[config.mk]
export PLATFORM = asap7
export DESIGN_NAME = maze_sched
export DESIGN_NICKNAME = d
export VERILOG_FILES = /design/src/rtl/maze_sched.sv
export SDC_FILE = /design/constraint.sdc
export NUM_CORES = 1
export LEC_CHECK = 0
export ABC_CLOCK_PERIOD_IN_PS = 609
export BUFFER_PORTS_ARGS = -buffer_cell BUFx2_ASAP7_75t_R
export CAP_MARGIN = 20
export CORE_MARGIN = 1
export CORE_UTILIZATION = 58
export CORNER = BC
export CTS_CLUSTER_SIZE = 8
export DETAILED_ROUTE_END_ITERATION = 6
export PLACE_DENSITY = 0.89
export REMOVE_ABC_BUFFERS = 1
export SYNTH_ARGS = -nofsm -noshare
export SYNTH_HDL_FRONTEND = slang
export SYNTH_SLANG_ARGS = --single-unit
[constraint.sdc]
# times in ps, capacitances in fF
create_clock -name clk -period 609 [get_ports clk]
set_clock_uncertainty 10 [all_clocks]
set_input_delay 91.35 -clock clk [delete_from_list [all_inputs] [get_ports clk]]
set_output_delay 91.35 -clock clk [all_outputs]
set_load 3 [all_outputs]
[src/rtl/maze_sched.sv]
// maze_sched -- schedules maze-solving jobs from two requesters onto one
// shared serial solver.
//
// A job is accepted in IDLE (round-robin between the two requesters), its
// 225-cell maze is shifted out to the solver one bit per cycle, and the
// solver's path coordinates are forwarded to the response port one cycle
// later. A job ends with a one-cycle rsp_done pulse carrying the status
// (ok / no path / timeout) and the number of forwarded coordinates.
//
// Ports
//   clk, rst                : clock, synchronous active-high reset
//   req[1:0]                : per-requester job request (held until granted)
//   maze0, maze1 [224:0]    : requester mazes, bit y*15+x = cell (x,y), 1 = wall
//   grant[1:0]              : one-hot, one-cycle job-accepted pulse
//   busy                    : high whenever not IDLE
//   slv_rst                 : reset request to the solver
//   slv_in_valid, slv_maze  : serial maze stream to the solver
//   slv_out_valid, slv_not_valid, slv_out_x, slv_out_y : solver results
//   rsp_valid, rsp_id, rsp_x, rsp_y : forwarded path coordinates
//   rsp_done, rsp_fail, rsp_len     : end-of-job pulse, status, path length
module maze_sched (
  input  logic         clk,
  input  logic         rst,
  input  logic [1:0]   req,
  input  logic [224:0] maze0,
  input  logic [224:0] maze1,
  output logic [1:0]   grant,
  output logic         busy,
  output logic         slv_rst,
  output logic         slv_in_valid,
  output logic         slv_maze,
  input  logic         slv_out_valid,
  input  logic         slv_not_valid,
  input  logic [3:0]   slv_out_x,
  input  logic [3:0]   slv_out_y,
  output logic         rsp_valid,
  output logic         rsp_id,
  output logic [3:0]   rsp_x,
  output logic [3:0]   rsp_y,
  output logic         rsp_done,
  output logic [1:0]   rsp_fail,
  output logic [7:0]   rsp_len
);

  localparam logic [7:0]  LOAD_CELLS   = 8'd225;
  // Last WAIT cycle index before timing out (3000 cycles: 0..2999).
  localparam logic [11:0] WAIT_LAST    = 12'd2999;
  localparam logic [1:0]  FAIL_OK      = 2'b00;
  localparam logic [1:0]  FAIL_NOPATH  = 2'b01;
  localparam logic [1:0]  FAIL_TIMEOUT = 2'b10;

  typedef enum logic [2:0] {
    S_IDLE   = 3'd0,
    S_LOAD   = 3'd1,
    S_WAIT   = 3'd2,
    S_STREAM = 3'd3,
    S_DONE   = 3'd4
  } state_t;

  state_t         state_q, state_d;
  logic           rr_q, rr_d;
  logic [224:0]   shreg_q, shreg_d;
  logic [7:0]     load_cnt_q, load_cnt_d;
  logic [11:0]    lat_cnt_q, lat_cnt_d;
  logic [1:0]     grant_q, grant_d;
  logic           busy_q, busy_d;
  logic           slv_rst_q, slv_rst_d;
  logic           slv_in_valid_q, slv_in_valid_d;
  logic           slv_maze_q, slv_maze_d;
  logic           rsp_valid_q, rsp_valid_d;
  logic           rsp_id_q, rsp_id_d;
  logic [3:0]     rsp_x_q, rsp_x_d;
  logic [3:0]     rsp_y_q, rsp_y_d;
  logic           rsp_done_q, rsp_done_d;
  logic [1:0]     rsp_fail_q, rsp_fail_d;
  logic [7:0]     rsp_len_q, rsp_len_d;
  logic           winner_s;

  // Saturating increment of the path-length counter.
  function automatic logic [7:0] sat_inc(input logic [7:0] v);
    if (v == 8'hFF) begin
      sat_inc = 8'hFF;
    end else begin
      sat_inc = v + 8'd1;
    end
  endfunction

  // Next-state and registered-output computation.
  always_comb begin
    state_d        = state_q;
    rr_d           = rr_q;
    shreg_d        = shreg_q;
    load_cnt_d     = load_cnt_q;
    lat_cnt_d      = lat_cnt_q;
    grant_d        = 2'b00;
    slv_rst_d      = 1'b0;
    slv_in_valid_d = 1'b0;
    slv_maze_d     = 1'b0;
    rsp_valid_d    = 1'b0;
    rsp_x_d        = 4'd0;
    rsp_y_d        = 4'd0;
    rsp_id_d       = rsp_id_q;
    rsp_done_d     = 1'b0;
    rsp_fail_d     = rsp_fail_q;
    rsp_len_d      = rsp_len_q;
    // Both requesting: pointer wins; otherwise the lone requester wins.
    winner_s       = (req == 2'b11) ? rr_q : req[1];

    case (state_q)
      S_IDLE: begin
        if (req != 2'b00) begin
          grant_d    = winner_s ? 2'b10 : 2'b01;
          shreg_d    = winner_s ? maze1 : maze0;
          rsp_id_d   = winner_s;
          rr_d       = ~winner_s;
          load_cnt_d = 8'd0;
          lat_cnt_d  = 12'd0;
          rsp_len_d  = 8'd0;
          rsp_fail_d = FAIL_OK;
          state_d    = S_LOAD;
        end else begin
          state_d = S_IDLE;
        end
      end

      S_LOAD: begin
        // Cell 0 first: the register shifts right, bit 0 is always next.
        if (load_cnt_q == LOAD_CELLS) begin
          lat_cnt_d = 12'd0;
          state_d   = S_WAIT;
        end else begin
          slv_in_valid_d = 1'b1;
          slv_maze_d     = shreg_q[0];
          shreg_d        = {1'b0, shreg_q[224:1]};
          load_cnt_d     = load_cnt_q + 8'd1;
        end
      end

      S_WAIT: begin
        lat_cnt_d = lat_cnt_q + 12'd1;
        // "No path" takes precedence over a coincident coordinate.
        if (slv_not_valid) begin
          rsp_done_d = 1'b1;
          rsp_fail_d = FAIL_NOPATH;
          rsp_len_d  = 8'd0;
          state_d    = S_DONE;
        end else if (slv_out_valid) begin
          rsp_valid_d = 1'b1;
          rsp_x_d     = slv_out_x;
          rsp_y_d     = slv_out_y;
          rsp_len_d   = sat_inc(rsp_len_q);
          state_d     = S_STREAM;
        end else if (lat_cnt_q == WAIT_LAST) begin
          rsp_done_d = 1'b1;
          rsp_fail_d = FAIL_TIMEOUT;
          slv_rst_d  = 1'b1;
          state_d    = S_DONE;
        end else begin
          state_d = S_WAIT;
        end
      end

      S_STREAM: begin
        if (slv_not_valid) begin
          rsp_done_d = 1'b1;
          rsp_fail_d = FAIL_NOPATH;
          state_d    = S_DONE;
        end else if (slv_out_valid) begin
          rsp_valid_d = 1'b1;
          rsp_x_d     = slv_out_x;
          rsp_y_d     = slv_out_y;
          rsp_len_d   = sat_inc(rsp_len_q);
          state_d     = S_STREAM;
        end else begin
          // First gap ends the path; the stream never resumes.
          rsp_done_d = 1'b1;
          rsp_fail_d = FAIL_OK;
          state_d    = S_DONE;
        end
      end

      S_DONE: begin
        state_d = S_IDLE;
      end

      default: begin
        state_d = S_IDLE;
      end
    endcase

    busy_d = (state_d != S_IDLE);
  end

  // State and output registers with synchronous reset.
  always_ff @(posedge clk) begin
    if (rst) begin
      state_q        <= S_IDLE;
      rr_q           <= 1'b0;
      shreg_q        <= '0;
      load_cnt_q     <= 8'd0;
      lat_cnt_q      <= 12'd0;
      grant_q        <= 2'b00;
      busy_q         <= 1'b0;
      slv_rst_q      <= 1'b1;
      slv_in_valid_q <= 1'b0;
      slv_maze_q     <= 1'b0;
      rsp_valid_q    <= 1'b0;
      rsp_id_q       <= 1'b0;
      rsp_x_q        <= 4'd0;
      rsp_y_q        <= 4'd0;
      rsp_done_q     <= 1'b0;
      rsp_fail_q     <= 2'b00;
      rsp_len_q      <= 8'd0;
    end else begin
      state_q        <= state_d;
      rr_q           <= rr_d;
      shreg_q        <= shreg_d;
      load_cnt_q     <= load_cnt_d;
      lat_cnt_q      <= lat_cnt_d;
      grant_q        <= grant_d;
      busy_q         <= busy_d;
      slv_rst_q      <= slv_rst_d;
      slv_in_valid_q <= slv_in_valid_d;
      slv_maze_q     <= slv_maze_d;
      rsp_valid_q    <= rsp_valid_d;
      rsp_id_q       <= rsp_id_d;
      rsp_x_q        <= rsp_x_d;
      rsp_y_q        <= rsp_y_d;
      rsp_done_q     <= rsp_done_d;
      rsp_fail_q     <= rsp_fail_d;
      rsp_len_q      <= rsp_len_d;
    end
  end

  assign grant        = grant_q;
  assign busy         = busy_q;
  assign slv_rst      = slv_rst_q;
  assign slv_in_valid = slv_in_valid_q;
  assign slv_maze     = slv_maze_q;
  assign rsp_valid    = rsp_valid_q;
  assign rsp_id       = rsp_id_q;
  assign rsp_x        = rsp_x_q;
  assign rsp_y        = rsp_y_q;
  assign rsp_done     = rsp_done_q;
  assign rsp_fail     = rsp_fail_q;
  assign rsp_len      = rsp_len_q;

endmodule
[asap7_excerpts/config.mk]
# From asap7/config.mk (excerpt)
# The design's config.mk overrides what is set with ?=.
export DONT_USE_CELLS          = *x1p*_ASAP7* *xp*_ASAP7*
export DONT_USE_CELLS          += SDF* ICG*
export PLACE_DENSITY ?= 0.60
export MIN_ROUTING_LAYER       ?= M2
export MIN_CLK_ROUTING_LAYER   ?= M4
export MAX_ROUTING_LAYER       ?= M7
[asap7_excerpts/tech.lef]
# From asap7/lef/asap7_tech_1x_201209.lef (excerpt)
LAYER M1
  TYPE ROUTING ;
  DIRECTION VERTICAL ;
  PITCH 0.036 ;
  WIDTH 0.018 ;
END M1
LAYER M2
  TYPE ROUTING ;
  DIRECTION HORIZONTAL ;
  WIDTH 0.018 ;
  PITCH 0.045 0.036 ;
END M2
LAYER M3
  TYPE ROUTING ;
  DIRECTION VERTICAL ;
  PITCH 0.036 ;
  WIDTH 0.018 ;
END M3
LAYER M4
  TYPE ROUTING ;
  DIRECTION HORIZONTAL ;
  PITCH 0.048 ;
  WIDTH 0.024 ;
END M4
LAYER M5
  TYPE ROUTING ;
  DIRECTION VERTICAL ;
  PITCH 0.048 ;
  WIDTH 0.024 ;
END M5
LAYER M6
  TYPE ROUTING ;
  DIRECTION HORIZONTAL ;
  PITCH 0.064 ;
  WIDTH 0.032 ;
END M6
LAYER M7
  TYPE ROUTING ;
  DIRECTION VERTICAL ;
  PITCH 0.064 ;
  WIDTH 0.032 ;
  TYPE ROUTING ;
  DIRECTION VERTICAL ;
END M7
# From asap7/lef/asap7sc7p5t_28_R_1x_220121a.lef (excerpt)
SITE asap7sc7p5t
  CLASS CORE ;
  SIZE 0.054 BY 0.270 ;
END asap7sc7p5t
[asap7_excerpts/setRC.tcl]
# From asap7/setRC.tcl (excerpt)
# kohm/um and fF/um, for estimates until the routed wires are extracted.
set_layer_rc -layer M2 -resistance 4.62311E-02 -capacitance 1.84542E-01
set_layer_rc -layer M3 -resistance 3.63251E-02 -capacitance 1.53955E-01
set_layer_rc -layer M4 -resistance 2.03083E-02 -capacitance 1.89434E-01
set_layer_rc -layer M5 -resistance 1.93005E-02 -capacitance 1.71593E-01
set_layer_rc -layer M6 -resistance 1.18619E-02 -capacitance 1.76146E-01
set_layer_rc -layer M7 -resistance 1.25311E-02 -capacitance 1.47030E-01
set_wire_rc -signal -resistance 3.23151E-02 -capacitance 1.73323E-01
set_wire_rc -clock -resistance 5.13971E-02 -capacitance 1.44549E-01
[asap7_excerpts/cells.lib]
/* An excerpt, not the whole library; the values are those that the flow read. Cells: for some kinds
   of gate, the type with the most instances after synthesis (run 1). Some cells of the worst setup
   path after layout (run 1) are included. Delay tables are given for some arcs of that path, cut to
   the rows and columns near its slews and loads. Where several tables fit an arc's edges, the
   slowest sets its delay; tables that set no delay on this path are left out. Units and nominal
   conditions, the same in each file, are given once. Everything else is left out. */
/* asap7/lib/NLDM/asap7sc7p5t_AO_RVT_FF_nldm_211120.lib.gz */
library (asap7sc7p5t_AO_RVT_FF_nldm_211120) {
  delay_model : table_lookup;
  capacitive_load_unit (1,ff);
  leakage_power_unit : "1pW";
  time_unit : "1ps";
  voltage_unit : "1V";
  nom_temperature : 0;
  nom_voltage : 0.77;
  operating_conditions (PVT_0P77V_0C) {
    process : 1;
    temperature : 0;
    voltage : 0.77;
  }
  lu_table_template (delay_template_7x7_x1) {
    variable_1 : input_net_transition;
    variable_2 : total_output_net_capacitance;
  }
  cell (AO32x1_ASAP7_75t_R) {
    area : 0.11664;
    leakage_power () {
      value : 81.0493;
    }
    pin (Y) {
      direction : output;
      function : "(A1 * A2 * A3) + (B1 * B2)";
      max_capacitance : 46.08;
      timing () {
        related_pin : "A1";
        timing_sense : positive_unate;
        timing_type : combinational;
        when : "(A2 * A3 * !B1 * !B2)";
        cell_rise (delay_template_7x7_x1) {
          index_1 ("10, 20, 40");
          index_2 ("0.72, 1.44");
          values ( \
            "17.8149, 20.3521", \
            "20.5428, 23.0684", \
            "24.3359, 26.8933" \
          );
        }
      }
    }
    pin (A1) {
      direction : input;
      capacitance : 0.555933;
    }
    pin (A2) {
      direction : input;
      capacitance : 0.469737;
    }
    pin (A3) {
      direction : input;
      capacitance : 0.517448;
    }
    pin (B1) {
      direction : input;
      capacitance : 0.485909;
    }
    pin (B2) {
      direction : input;
      capacitance : 0.443089;
    }
  }
}
/* asap7/lib/NLDM/asap7sc7p5t_INVBUF_RVT_FF_nldm_220122.lib.gz */
library (asap7sc7p5t_INVBUF_RVT_FF_nldm_211120) {
  lu_table_template (delay_template_7x7_x1) {
    variable_1 : input_net_transition;
    variable_2 : total_output_net_capacitance;
  }
  cell (BUFx6f_ASAP7_75t_R) {
    area : 0.1458;
    pin (Y) {
      direction : output;
      function : "A";
      max_capacitance : 184.32;
      timing () {
        related_pin : "A";
        timing_sense : positive_unate;
        timing_type : combinational;
        cell_rise (delay_template_7x7_x1) {
          index_1 ("160, 320");
          index_2 ("23.04, 46.08, 92.16");
          values ( \
            "39.6278, 50.11, 70.8639", \
            "46.8083, 57.3144, 77.7961" \
          );
        }
      }
    }
    pin (A) {
      direction : input;
      capacitance : 1.33316;
    }
  }
  cell (INVx1_ASAP7_75t_R) {
    area : 0.04374;
    leakage_power () {
      value : 32.6162;
    }
    pin (Y) {
      direction : output;
      function : "!A";
      max_capacitance : 46.08;
      timing () {
        related_pin : "A";
        timing_sense : negative_unate;
        timing_type : combinational;
        cell_rise (delay_template_7x7_x1) {
          index_1 ("40, 80");
          index_2 ("2.88, 5.76");
          values ( \
            "21.4407, 30.6086", \
            "28.861, 41.2033" \
          );
        }
      }
    }
    pin (A) {
      direction : input;
      capacitance : 0.683716;
    }
  }
}
/* asap7/lib/NLDM/asap7sc7p5t_OA_RVT_FF_nldm_211120.lib.gz */
library (asap7sc7p5t_OA_RVT_FF_nldm_211120) {
  lu_table_template (delay_template_7x7_x1) {
    variable_1 : input_net_transition;
    variable_2 : total_output_net_capacitance;
  }
  cell (OA21x2_ASAP7_75t_R) {
    area : 0.10206;
    pin (Y) {
      direction : output;
      function : "(A1 * B) + (A2 * B)";
      max_capacitance : 92.16;
      timing () {
        related_pin : "B";
        timing_sense : positive_unate;
        timing_type : combinational;
        when : "(A1 * !A2)";
        cell_rise (delay_template_7x7_x1) {
          index_1 ("80, 160");
          index_2 ("5.76, 11.52, 23.04");
          values ( \
            "32.8934, 40.9589, 56.4464", \
            "38.5195, 46.6284, 62.1785" \
          );
        }
      }
    }
    pin (A1) {
      direction : input;
      capacitance : 0.618357;
    }
    pin (A2) {
      direction : input;
      capacitance : 0.64849;
    }
    pin (B) {
      direction : input;
      capacitance : 0.636321;
    }
  }
}
/* asap7/lib/NLDM/asap7sc7p5t_SIMPLE_RVT_FF_nldm_211120.lib.gz */
library (asap7sc7p5t_SIMPLE_RVT_FF_nldm_250407) {
  lu_table_template (delay_template_7x7) {
    variable_1 : input_net_transition;
    variable_2 : total_output_net_capacitance;
  }
  cell (AND2x2_ASAP7_75t_R) {
    area : 0.08748;
    cell_leakage_power : 91.3895;
    leakage_power () {
      value : 91.3895;
    }
    pin (Y) {
      direction : output;
      function : "(A * B)";
      max_capacitance : 92.16;
    }
    pin (A) {
      direction : input;
      capacitance : 0.565527;
    }
    pin (B) {
      direction : input;
      capacitance : 0.577011;
    }
  }
  cell (AND3x4_ASAP7_75t_R) {
    area : 0.20412;
    pin (Y) {
      direction : output;
      function : "(A * B * C)";
      max_capacitance : 184.32;
      timing () {
        related_pin : "B";
        timing_sense : positive_unate;
        timing_type : combinational;
        cell_rise (delay_template_7x7) {
          index_1 ("40, 80, 160");
          index_2 ("23.04, 46.08, 92.16");
          values ( \
            "43.3401, 59.1594, 89.9965", \
            "47.9749, 63.9602, 94.8904", \
            "53.6192, 69.5843, 100.59" \
          );
        }
      }
    }
    pin (A) {
      direction : input;
      capacitance : 1.08526;
    }
    pin (B) {
      direction : input;
      capacitance : 1.04071;
    }
    pin (C) {
      direction : input;
      capacitance : 1.07619;
    }
  }
  cell (NAND2x1_ASAP7_75t_R) {
    area : 0.08748;
    cell_leakage_power : 73.0228;
    leakage_power () {
      value : 73.0228;
    }
    pin (Y) {
      direction : output;
      function : "(!A) + (!B)";
      max_capacitance : 46.08;
    }
    pin (A) {
      direction : input;
      capacitance : 1.07898;
    }
    pin (B) {
      direction : input;
      capacitance : 1.08055;
    }
  }
  cell (NOR2x2_ASAP7_75t_R) {
    area : 0.1458;
    pin (Y) {
      direction : output;
      function : "(!A * !B)";
      max_capacitance : 92.16;
      timing () {
        related_pin : "A";
        timing_sense : negative_unate;
        timing_type : combinational;
        cell_fall (delay_template_7x7) {
          index_1 ("40, 80");
          index_2 ("5.76, 11.52");
          values ( \
            "21.8272, 29.9906", \
            "28.4557, 39.1611" \
          );
        }
      }
    }
    pin (A) {
      direction : input;
      capacitance : 2.10831;
    }
    pin (B) {
      direction : input;
      capacitance : 2.22658;
    }
  }
}
/* asap7/lib/NLDM/asap7sc7p5t_SEQ_RVT_FF_nldm_220123.lib */
library (asap7sc7p5t_SEQ_RVT_FF_nldm_220123) {
  lu_table_template (delay_template_7x7) {
    variable_1 : input_net_transition;
    variable_2 : total_output_net_capacitance;
  }
  cell (DFFHQNx1_ASAP7_75t_R) {
    area : 0.2916;
    leakage_power () {
      value : 150.698;
    }
    pin (QN) {
      direction : output;
      function : "IQN";
      max_capacitance : 46.08;
      timing () {
        related_pin : "CLK";
        timing_sense : non_unate;
        timing_type : rising_edge;
        cell_fall (delay_template_7x7) {
          index_1 ("10, 20, 40");
          index_2 ("5.76, 11.52");
          values ( \
            "51.954, 66.7169", \
            "54.6668, 69.46", \
            "58.5865, 73.3693" \
          );
        }
      }
    }
    pin (CLK) {
      direction : input;
      capacitance : 0.52201;
    }
    pin (D) {
      direction : input;
      capacitance : 0.62135;
    }
    ff (IQN,IQNN) {
      clocked_on : "CLK";
      next_state : "!D";
    }
  }
}
# == Yosys cells after proc, flatten, opt, wreduce, memory -nomap -nowiden ==
# Cells that the tools add are included.
# Widths: inputs -> output; s select.
# totals
ff_bits,276
# op_classes
addsub,3
mux,42
bitwise_logic,6
eq_ne,14
n_reduce_logical,17
# op_table
operator,count
$mux 225,3
$pmux 225 s2,1
$mux 8,6
$pmux 12 s3,1
$mux 12,2
$pmux 8 s3,1
$mux 3,6
$add 8x1->8 const B,2
$eq 8x8->1 const B,2
$pmux 8 s2,1
$mux 2,7
$add 12x1->12 const B,1
$eq 12x12->1 const B,1
$pmux 3 s4,1
$mux 1,11
$ne 3x3->1 const B,3
$reduce_and 3->1,3
$reduce_bool 3->1,3
$reduce_or 3->1,3
$ne 2x2->1 const B,4
$eq 3x2->1 const B,2
$not 1->1,6
$pmux 2 s3,1
$reduce_and 5->1,1
8 further kinds,10

# == Longest topological paths before layout ==
# Gate-level depths: netlist (run 1).
# logic_depth
word_depth,6
depth_mapped,9
mapped_depth_nobuf,6

# == Least setup slack after synthesis (run 1) ==
# OpenSTA, ideal clock, no wires.
# synth_path
kind,input-to-reg
from,input req[0]
to,register shreg_q[100]
slack_ps,342.9
required_time_ps,583.6
setup_ps,15.4
arrival_time_ps,240.7
stages,8
path_cell_list,OA21x2 AND3x1 BUFx3 NOR2x2 NOR2x2 BUFx2 BUFx3 AO32x1
# synth_between
elab_chain_len,5
word_cells_on_any_way,8
cone_classes,eq/ne (2); mux (4); reduce/logical (2)
# synth_lines
item,line_no,text
start: declaration,24,"input logic [1:0] req,"
$eq 2x2->1,107,winner_s = (req == 2'b11) ? rr_q : req[1];
$mux 1,107,
$mux 225,113,shreg_d = winner_s ? maze1 : maze0;
$mux 225,111,if (req != 2'b00) begin
$pmux 225 s2,109,case (state_q)
end signal: assignment,217,shreg_q <= shreg_d;
end: declaration,62,"logic [224:0] shreg_q, shreg_d;"
# Parallel ways exist; a longest one is shown, timed or not. The select of a mux whose other input is x is not followed.
# A chain may end at the register's enable or synchronous reset.

# == Final worst setup path (run 1) ==
# layout_path
from,register state_q[0]
to,register shreg_q[132]
# layout_between
elab_chain_len,3
word_cells_on_any_way,7
cone_classes,eq/ne (3); mux (1); reduce/logical (3)
# layout_lines
item,line_no,text
start: declaration,60,"state_t state_q, state_d;"
start signal: assignment,215,state_q <= state_d;
$eq 3x1->1 or $logic_not 3->1 (tied branches),109,
$ne 2x2->1 (no source line) or $reduce_bool 2->1 (tied branches),--,
$reduce_and 3->1 (no source line),--,
# Parallel ways exist; a longest one is shown, timed or not.

# == Use of the excerpt's cells after synthesis (run 1) ==
# synth_cells_by_type
cell_type,count,area_um2
INVx1,278,12.160
DFFHQNx1,276,80.482
AND2x2,245,21.433
NAND2x1,237,20.733
AO32x1,229,26.711
OA21x2,19,1.939
NOR2x2,2,0.292
other types (21),540,59.559
total,1826,223.307

# == Worst setup path after layout (run 1), arc by arc ==
# Loads are pin plus wire capacitance. Wire resistance can move a delay away from a plain table lookup.
# layout_path_start
kind,reg-to-reg
launch_clk_at_ps,69.9
# layout_arcs
cell_type,pins,edges,wire_delay_in_ps,input_transition_ps,load_fF,cell_delay_ps,t_out_ps
DFFHQNx1,CLK to QN,rise to fall,0.0,10.1,8.75,58.5,128.4
INVx1,A to Y,fall to rise,2.3,56.3,5.59,34.1,164.8
AND3x4,B to Y,rise to rise,0.3,45.4,82.08,58.2,223.3
OA21x2,B to Y,rise to rise,3.1,148.2,12.38,46.3,272.7
NOR2x2,A to Y,rise to fall,1.6,44.0,7.29,24.5,298.9
NOR2x2,B to Y,fall to rise,0.5,36.2,54.22,71.3,370.6
BUFx6f,A to Y,rise to rise,28.6,198.0,25.64,40.7,439.9
AO32x1,A1 to Y,rise to rise,4.9,37.1,0.91,24.4,469.3
# layout_path_end
arrival_time_ps,469.4
required_time_ps,657.5
slack_ps,188.1

==> metrics.md, run 1 <==
| Metric | Value |
|---|---|
| Post-synthesis compound-gate area fraction | `0.2974` |
| Post-DP HPWL | `3987 microns` |
| Final setup viols | `0` |
| Vias | `18,630` |
| Endpoint class of the critical path | `flip-flop` |
| Pin count of the biggest net entering global routing | `189` |
| Final Util | `0.6844` |
| Vias/cell | `7.950` |
| # Post-CTS Setup Buffers | `0` |
| Root Driver | `BUFx4` |
| Latest clock arrival within the worst-skew pair | `72 ps` |
| FF+latch count, synth | `276` |
| Final period utilization | `0.6911` |
| CP Max Fanout | `70` |
| R2R setup slack | `188 ps` |
| Hold Crit Start | `slv_out_x[2]` |
| Cells after Synth | `1,826` |
| Antenna fix cells | `0` |
| Maximum Capacitance Violations | `0` |
| Hold crit path type | `input pin to flip-flop` |
| Setup CP Type | `flip-flop to flip-flop` |
| PwrDens | `7077 nW/um^2` |
| Boundary pin count | `491` |
| Peak supply drop | `2.513 mV` |
| Simple-gate share of the synthesized area | `0.2222` |
| Worst-margin pin slew | `303.4 ps` |
| Hold_buf cts | `0` |
| Worst slew margin | `0.05181` |
| Adder-cell share of the synthesized area | `0` |
| Lkg Pwr | `154.8 nW` |
| Final net count | `2,656` |
| Main combinational cell family by area after synthesis | `compound AO/OA/AOI/OAI gates` |
| Die outline height | `21.62 microns` |
| Worst hold path depth | `2` |
| XOR/XNOR Fraction of Synth Area | `0.004309` |
| Routed Antenna Nets | `0` |
| Final count of pins violating max slew | `0` |
| DRT iter0 DRCs | `1,092` |
| Placer congestion estimate | `0.5836` |
| First-pass GRT wire length | `8272 microns` |
| Final hold violations | `0` |
| Post-Syn Area | `223.3 sq um` |
| H-tree levels | `2` |
| Fillers | `1,884` |
| Worst EP required | `657 ps` |
| # resized after CTS | `0` |
| Hold slack | `23.55 ps` |
| Full die area | `467.5 sq um` |
| Area Growth Syn to Fin | `16.47%` |
| Row Count | `72` |
| Yosys warns | `1` |
| Setup slack after layout | `188.1 ps` |
| Pre-CTS WS | `181.2 ps` |
| RSZ-0062 raised after global routing | `no` |
| CTS tree | `done` |
| Worst r2r src | `state_q[0]` |
| Setup TNS | `0 ps` |
| Post-route DRC violation count | `0` |
| CP arrival | `469 ps` |
| Die X-Extent | `21.62 microns` |
| Clock sink total | `276` |
| Final wirelength | `5387 microns` |
| Reg2reg end | `shreg_q[132]` |
| R2R cell count | `7` |
| Status | `completed` |
| Synth unique cells | `28` |
| Syn Area/Cell | `0.1223 sq um` |
| Total Power | `1.841 mW` |
| All-Layer GR Usage | `0.1341` |
| Total CTS buffers | `40` |
| Core box area | `380.0 sq um` |
| Remaining Overflow, GRT | `0` |
| Routed WL per cell | `2.298 microns` |
| Tmin final | `420.9 ps` |
| IO buf count | `490` |
| FF/Latch Area | `80.51 sq um` |
| Clk slew on worst S/H paths | `10 ps` |
| Vias in the first global route | `17,340` |
| Footprint of the multi-input gates | `117.3 sq um` |
| Number of iterations in the first detailed-routing pass | `6` |
| Layout cell share with drive strength beyond 1 | `0.3873` |
| Initial core utilization | `0.5876` |
| Critical Path Start Type | `flip-flop` |
| Post-synthesis sequential area ratio | `0.3604` |
| Hold Crit Endpoint | `rsp_x[2]` |
| Max Freq | `2376 MHz` |
| CTS max path bufs | `3` |
[how the worst max path moves through the flow]
stage / cells after the start / slack (ps) / start / endpoint
floorplan: 4 / -960 / state_q[2] / shreg_q[0]
global placement: 6 / 191 / state_q[2] / shreg_q[182]
detailed placement: 6 / 181 / state_q[2] / shreg_q[39]
CTS: 6 / 183 / state_q[2] / shreg_q[100]
global route: 6 / 171 / state_q[0] / shreg_q[34]
finish: 7 / 188 / state_q[0] / shreg_q[132]
[area by class of cell]
cell class                 count  share of cell area
clock buffer                  48             0.02915
clock inverter                 2           0.0005606
sequential                   276              0.3096
timing repair buffer         510              0.1468
inverter                     278             0.04675
multi-input combinational   1086              0.4511
tap                          144             0.01615
[stage by stage]
step           std cells  instance area, sq um
6_report            2344                 260.1
5_1_grt             2344                 260.1
4_1_cts             2344                 260.1
3_5_place_dp        2294                 252.4
3_3_place_gp        2293                 252.1
2_1_floorplan       1640                 209.6
[routing by layer]
metal  track usage  vias to the layer above  wire length, microns
M7               0                        -                     0
M3          0.2631                     1795                  2498
M6               0                        0                     0
M2          0.2909                     9247                  1695
M4         0.05757                      324                   878
M5         0.04516                        0                   316
M1               -                     7268                     -
[synth_stat cells]
cell / number / area [sq um]
OR5x1: 5 / 0.5832
AO32x1: 229 / 26.71
OA21x2: 19 / 1.939
AOI21x1: 11 / 1.283
NOR3x1: 1 / 0.1604
OAI21x1: 4 / 0.4666
NOR2x1: 12 / 1.050
NOR2x2: 2 / 0.2916
OA211x2: 5 / 0.5832
XOR2x2: 2 / 0.3208
NAND2x1: 237 / 20.73
AO221x1: 225 / 32.81
AND3x1: 17 / 1.487
BUFx3: 8 / 0.6998
OR4x1: 9 / 0.9185
AO21x2: 1 / 0.1021
AND2x2: 245 / 21.43
AOI221x1: 1 / 0.2041
OR3x1: 18 / 1.575
BUFx2: 178 / 12.98
OR2x2: 10 / 0.8748
AO21x1: 21 / 1.837
AO22x1: 1 / 0.1312
INVx1: 278 / 12.16
DFFHQNx1: 276 / 80.48
AND4x1: 5 / 0.5103
XNOR2x2: 4 / 0.6415
AOI211x1: 2 / 0.3499
[cells by family (layout without fill, tap and decap cells)]
family / after synthesis / in the layout
DFF: 276 / 276
and+or+nand+nor: 561 / 561
buffers and inverters: 464 / 838
AOI/OAI and AO/OA: 519 / 519
xor gates and xnor gates: 6 / 6
[placed cells by master, fill, tap and decap left out, drive strengths merged, types with 11 or more instances in the layout]
cell type	instances
AND2	245
AO21	22
NOR2	14
AND3	17
AO32	229
OA21	19
DFFHQN	276
OR3	18
NAND2	237
BUF	558
AOI21	11
AO221	225
INV	280
[worst max-delay path: stages, from the launching register on]
cell and delay (ps):
DFFHQNx1 58, INVx1 34, AND3x4 58, OA21x2 46, NOR2x2 25, NOR2x2 71, BUFx6f 41, AO32x1 24
[state kept, by name, indices dropped and copies added, names as in the netlist, 2 cells and up]
signal / cells
rsp_x: 4
rsp_len: 8
lat_cnt_q: 12
rsp_y: 4
shreg_q: 225
state_q: 3
grant: 2
rsp_fail: 2
load_cnt_q: 8
[power breakdown]
group / internal (mW) / switching, mW / leakage, nW
Sequential: 0.794 / 0.0508 / 44.8
Clock: 0.316 / 0.236 / 6.57
Combinational: 0.246 / 0.199 / 104
Total: 1.36 / 0.485 / 155
Note: power is estimated with default switching activity, not from simulation.
==> inputs of run 2 (changes only) <==
ABC_CLOCK_PERIOD_IN_PS = 400   (was 609)
CORE_UTILIZATION = 54   (was 58)
PLACE_DENSITY = 0.84   (was 0.89)
clock period = 400 ps   (was 609 ps; I/O delays follow)
==> run 2 against run 1 <==
Power is 57% higher. Core utilization decreased by 4.1 points. Flip-flop and latch count stayed put. Critical path type unchanged.
==> metrics.md, run 2 (synthesis results as in run 1) <==
| Metric | Value |
|---|---|
| # resized after CTS | `0 (unchanged)` |
| Worst r2r src | `state_q[0]` |
| DR WL M3 | `2521 microns (+0.92%)` |
| Total CTS buffers | `40 (unchanged)` |
| DRT M2 WL | `1777 microns (+4.8%)` |
| Peak supply drop | `3.307 mV (+32%)` |
| Placed insts | `2,308 (+0.61%)` |
| Worst slew margin | `0.1990 (+0.1472)` |
| Critical Path Start Type | `flip-flop` |
| CP Max Fanout | `89 (+27%)` |
| Row Count | `75 (+4.2%)` |
| Total Power | `2.881 mW (+57%)` |
| Final setup viols | `0 (unchanged)` |
| Reg2reg end | `shreg_q[181]` |
| CP delay by family, top | `simple AND/OR/NAND/NOR gates` |
| Final wirelength | `5453 microns (+1.2%)` |
| Worst EP required | `450 ps (-207 ps)` |
| Vias in the first global route | `17,720 (+2.2%)` |
| Setup slack after layout | `67.68 ps (-120.4 ps)` |
| Number of iterations in the first detailed-routing pass | `5 (-1)` |
| Latest clock arrival within the worst-skew pair | `73 ps (about the same)` |
| First-pass GRT wire length | `8541 microns (+3.3%)` |
| Routed WL per cell | `2.293 microns (-0.22%)` |
| DRT iter0 DRCs | `1,191 (+9.1%)` |
| Tmin final | `332.3 ps (-88.58 ps)` |
| Final period utilization | `0.8308 (+0.1397)` |
| CP arrival | `383 ps (-87 ps)` |
| R2R setup slack | `68 ps (-120 ps)` |
| Core box area | `411.2 sq um (+8.2%)` |
| All-Layer GR Usage | `0.1269 (-0.007193)` |
| Critical Path Most Common Cell | `NOR2x2` |
| Lkg Pwr | `159.2 nW (+2.8%)` |
| Layout cell share with drive strength beyond 1 | `0.3950 (+0.007700)` |
| Antenna fix cells | `0 (unchanged)` |
| Clk slew on worst S/H paths | `10 ps (about the same)` |
| Final count of pins violating max slew | `0 (unchanged)` |
| Routed wl M4 | `840 microns (-4.3%)` |
| Placer congestion estimate | `0.5930 (+1.6%)` |
| Hold slack | `6.273 ps (-17.28 ps)` |
| Routed Antenna Nets | `0 (unchanged)` |
| Initial core utilization | `0.5431 (-0.04451)` |
| Worst-margin pin slew | `256.3 ps (-47.10 ps)` |
| Endpoint class of the critical path | `flip-flop` |
| Full die area | `498.9 sq um (+6.7%)` |
| Biggest register | `shreg_q` |
| Worst hold path depth | `2 (unchanged)` |
| Crit-path cells | `INVx1 -> AND3x4 -> OA21x2 -> NOR2x2 -> NOR2x2 -> BUFx24 -> AO32x1` |
| Area Growth Syn to Fin | `18.43%` |
| Vias/cell | `7.896 (-0.67%)` |
| RSZ-0062 raised after global routing | `no` |
| Post-DP HPWL | `3936 microns (-1.3%)` |
| Setup CP Type | `flip-flop to flip-flop` |
| Clock sink total | `276 (unchanged)` |
| Placed instance area | `253.8 sq um (+0.58%)` |
| Final hold violations | `0 (unchanged)` |
| Buffers & Inverters on Critical Path | `2 (unchanged)` |
| Top flop regs | `shreg_q x225, lat_cnt_q x12` |
| Root Driver | `BUFx4` |
| Remaining Overflow, GRT | `0 (unchanged)` |
| PwrDens | `10,890 nW/um^2 (+54%)` |
| Pre-CTS WS | `83.44 ps (-97.72 ps)` |
| Setup TNS | `0 ps (unchanged)` |
| Most frequent cells in the layout | `BUFx2 (513), INVx1 (278), DFFHQNx1 (275), AND2x2 (244), NAND2x1 (237)` |
| Hold Crit Endpoint | `rsp_len[1]` |
| Final std cells w/o fill | `2,378 (+1.5%)` |
| Slowest CP cell | `DFFHQNx1` |
| Non-Filler Cell Area, Final | `264.5 sq um (+1.7%)` |
| Vias | `18,780 (+0.77%)` |
| Critical path's largest stage delay | `59 ps (-12 ps)` |
| Commonest non-fill, non-tap cell in the layout | `BUFx2` |
| Max Freq | `3009 MHz (+27%)` |
| Maximum Capacitance Violations | `0 (unchanged)` |
| CTS max path bufs | `3 (unchanged)` |
| Fillers | `2,015 (+7.0%)` |
| Status | `completed` |
| Pin count of the biggest net entering global routing | `150 (-21%)` |
| Die outline height | `22.34 microns (+3.3%)` |
| Final Util | `0.6432 (-0.04117)` |
| Die X-Extent | `22.34 microns (+3.3%)` |
| Final net count | `2,683 (+1.0%)` |
| CTS tree | `done` |
| Max reg flops | `225 (unchanged)` |
| IO buf count | `490 (unchanged)` |
| Hold crit path type | `input pin to flip-flop` |
| Post-route DRC violation count | `0 (unchanged)` |
| Boundary pin count | `491 (unchanged)` |
| Hold Crit Start | `rst` |
| R2R cell count | `7 (unchanged)` |
| H-tree levels | `2 (unchanged)` |
run 2: timing repair:
action | CTS | global route
setup buffers | 0 | 0
hold endpoints to repair | 8 | 2
hold buffers | 14 | 2
run 2: final cells by class:
class / instances / area [sq um] / area share
Multi-Input combinational cell: 1086 / 117.3 / 0.4436
Tap cell: 150 / 4.374 / 0.01654
Sequential cell: 276 / 80.51 / 0.3044
Clock inverter: 1 / 0.07290 / 0.0002756
Clock buffer: 50 / 8.456 / 0.03198
Inverter: 278 / 12.16 / 0.04598
Timing Repair Buffer: 537 / 41.58 / 0.1572
run 2: report_power, final:
group | switching (mW) | internal [mW]
Clock | 0.370 | 0.546
Sequential | 0.0773 | 1.21
Combinational | 0.304 | 0.376
Total | 0.751 | 2.13
run 2: how the worst max path moves through the flow:
stage,startpoint,to,slack (ps),cells after the start
floorplan,state_q[2],shreg_q[0],-1169,4
global placement,req[0],shreg_q[124],87,6
detailed placement,req[0],shreg_q[179],83,6
CTS,state_q[0],shreg_q[100],91,7
global route,state_q[0],shreg_q[1],67,7
finish,state_q[0],shreg_q[181],68,7
run 2: worst register-to-register path: stages (launching register included):
cell      delay, ps
DFFHQNx1         59
INVx1            35
AND3x4           29
OA21x2           34
NOR2x2           25
NOR2x2           28
BUFx24           30
AO32x1           70
run 2: routing by layer:
metal | vias up | global-route usage | share of wire
M7 | - | 0 | 0
M6 | 0 | 0 | 0
M5 | 0 | 0.04461 | 0.057
M4 | 317 | 0.05563 | 0.15
M3 | 1833 | 0.2453 | 0.46
M2 | 9305 | 0.2775 | 0.33
M1 | 7322 | - | -
==> inputs of run 3 (changes only) <==
ABC_CLOCK_PERIOD_IN_PS = 270   (was 400)
CORE_UTILIZATION = 49   (was 54)
PLACE_DENSITY = 0.8   (was 0.84)
clock period = 270 ps   (was 400 ps; I/O delays follow)
==> run 3 against run 2 <==
Maximum frequency up 28%. Sequential share of layout area shrank 2.5 points. Wire length increased by 11%. Power up 74%.
==> metrics.md, run 3 (synthesis results as in run 1) <==
| Metric | Value |
|---|---|
| Status | `completed` |
| Critical Path Start Type | `flip-flop` |
| CP arrival | `312 ps (-71 ps)` |
| Flop pwr share | `0.381 (-0.065)` |
| Final setup viols | `0 (unchanged)` |
| Slowest CP cell | `DFFHQNx1` |
| All-Layer GR Usage | `0.1300 (+0.003119)` |
| Top flop regs | `shreg_q x225, lat_cnt_q x12` |
| Final wirelength | `6051 microns (+11%)` |
| Vias/cell | `7.645 (-3.2%)` |
| Clock sink total | `276 (unchanged)` |
| Non-Filler Cell Area, Final | `288.6 sq um (+9.1%)` |
| Pin count of the biggest net entering global routing | `110 (-27%)` |
| Endpoint class of the critical path | `flip-flop` |
| Logic pwr share | `0.215 (-0.021)` |
| Worst r2r src | `load_cnt_q[1]` |
| Antenna fix cells | `0 (unchanged)` |
| Hold Crit Endpoint | `rsp_len[3]` |
| Boundary pin count | `491 (unchanged)` |
| Maximum Capacitance Violations | `0 (unchanged)` |
| Internal Power | `3.731 mW (+75%)` |
| Placer congestion estimate | `0.5742 (-3.2%)` |
| First-pass GRT wire length | `9348 microns (+9.4%)` |
| Worst-margin pin slew | `257.7 ps (+1.388 ps)` |
| RSZ-0062 raised after global routing | `no` |
| Core box area | `448.1 sq um (+9.0%)` |
| Layout cell share with drive strength beyond 1 | `0.4597 (+0.06475)` |
| Post-DP HPWL | `4176 microns (+6.1%)` |
| Remaining Overflow, GRT | `0 (unchanged)` |
| IO buf count | `490 (unchanged)` |
| # Post-CTS Setup Buffers | `0 (unchanged)` |
| Peak supply drop | `9.121 mV (+180%)` |
| Root Driver | `BUFx8` |
| CP delay by family, top | `simple AND/OR/NAND/NOR gates` |
| Max reg flops | `225 (unchanged)` |
| Worst slew margin | `0.1947 (-0.004338)` |
| CTS tree | `done` |
| Worst EP required | `321 ps (-129 ps)` |
| R2R cell count | `7 (unchanged)` |
| NetSw | `1.294 mW (+72%)` |
| Vias in the first global route | `19,400 (+9.5%)` |
| Worst hold path depth | `3 (+1)` |
| Pre-CTS WS | `19.36 ps (-64.08 ps)` |
| Biggest register | `shreg_q` |
| PwrDens | `17,410 nW/um^2 (+60%)` |
| Commonest non-fill, non-tap cell in the layout | `BUFx2` |
| Total Power | `5.025 mW (+74%)` |
| Switching part of the total | `0.2575 (-0.003265)` |
| Part of the power in the clock network | `0.404 (+0.086)` |
| Reg2reg end | `shreg_q[165]` |
| Vias | `20,270 (+7.9%)` |
| Routed WL per cell | `2.283 microns (-0.46%)` |
| Final count of pins violating max slew | `0 (unchanged)` |
| Hold crit path type | `input pin to flip-flop` |
| Die X-Extent | `23.35 microns (+4.5%)` |
| DRT iter0 DRCs | `966 (-19%)` |
| # resized after CTS | `0 (unchanged)` |
| Most frequent cells in the layout | `BUFx2 (751), INVx1 (278), DFFHQNx1 (275), AND2x2 (244), NAND2x1 (237)` |
| Final period utilization | `0.9649 (+0.1341)` |
| Buffers & Inverters on Critical Path | `2 (unchanged)` |
| Area Growth Syn to Fin | `29.24%` |
| Lkg Pwr | `176.7 nW (+11%)` |
| Routed Antenna Nets | `0 (unchanged)` |
| Final hold violations | `0 (unchanged)` |
| Hold_buf cts | `254 (+240)` |
| Full die area | `545.1 sq um (+9.3%)` |
| Hold Crit Start | `rst` |
| Number of iterations in the first detailed-routing pass | `5 (unchanged)` |
| R2R setup slack | `9 ps (-58 ps)` |
| Initial core utilization | `0.4984 (-0.04475)` |
| Row Count | `78 (+4.0%)` |
| CTS max path bufs | `3 (unchanged)` |
| H-tree levels | `2 (unchanged)` |
| Critical path's largest stage delay | `43 ps (-15 ps)` |
| Final net count | `2,950 (+10%)` |
| Die outline height | `23.35 microns (+4.5%)` |
| Critical Path Most Common Cell | `NOR2x2` |
| Clk slew on worst S/H paths | `8 ps (-2 ps)` |
| Placed instance area | `256.8 sq um (+1.2%)` |
| Post-route DRC violation count | `0 (unchanged)` |
| Total CTS buffers | `40 (unchanged)` |
| Latest clock arrival within the worst-skew pair | `72 ps (about the same)` |
| Max Freq | `3839 MHz (+28%)` |
| Crit-path cells | `INVx1 -> OR4x1 -> OA21x2 -> NOR2x2 -> NOR2x2 -> BUFx6f -> AO32x1` |
| Setup CP Type | `flip-flop to flip-flop` |
| Setup slack after layout | `9.482 ps (-58.20 ps)` |
| CP Max Fanout | `31 (-65%)` |
| Tmin final | `260.5 ps (-71.80 ps)` |
-- run 3: power groups by stage --
| stage | registers, mW | clock network (mW) | logic (mW) |
|---|---|---|---|
| floorplan | 1.93 | 0 | 1.13 |
| global placement | 1.94 | 0 | 0.973 |
| detailed placement | 1.95 | 0 | 0.986 |
| CTS | 1.91 | 2.04 | 1.07 |
| global route | 1.92 | 2.10 | 1.13 |
| finish | 1.91 | 2.03 | 1.08 |
-- run 3: worst min-delay path, delay by kind of cell --
kind | cells | cell delay, ps
buffers and inverters | 2 | 36
AO/OA/AOI/OAI | 1 | 14
-- run 3: metrics by stage --
stage	cells	TNS (ps)	util	hold WS, ps
floorplan	1640	-324198	-	25.23
global placement	2346	0	0.5731	27.81
detailed placement	2346	0	0.5731	27.56
CTS	2651	0	0.6441	1.008
global route	2651	0	0.6441	0.8013
finish	2651	0	0.6441	3.267
-- run 3: worst max path at each step --
stage	slack [ps]	to	startpoint	cells after the start
2_1_floorplan	-1299	shreg_q[0]	state_q[2]	4
3_3_place_gp	22	shreg_q[67]	req[1]	8
3_5_place_dp	19	shreg_q[133]	load_cnt_q[1]	7
4_1_cts	20	shreg_q[40]	load_cnt_q[1]	7
5_1_grt	6	shreg_q[162]	load_cnt_q[1]	7
6_report	9	shreg_q[165]	load_cnt_q[1]	7
-- run 3: area by class of cell --
class / instances / area, sq um
Clock buffer: 48 / 12.93
Clock inverter: 3 / 0.3645
Fill cell: 2042 / 159.5
Inverter: 278 / 12.16
Multi-Input combinational cell: 1086 / 117.3
Sequential cell: 276 / 80.51
Tap cell: 156 / 4.549
Timing Repair Buffer: 804 / 60.77
-- run 3: routing by layer --
metal,routed length [microns],vias to the layer above,GRT usage
M1,-,7856,-
M2,1952,10190,0.2824
M3,2884,1931,0.2625
M4,917,293,0.05041
M5,297,0,0.03991
M6,0,0,0
M7,0,-,0
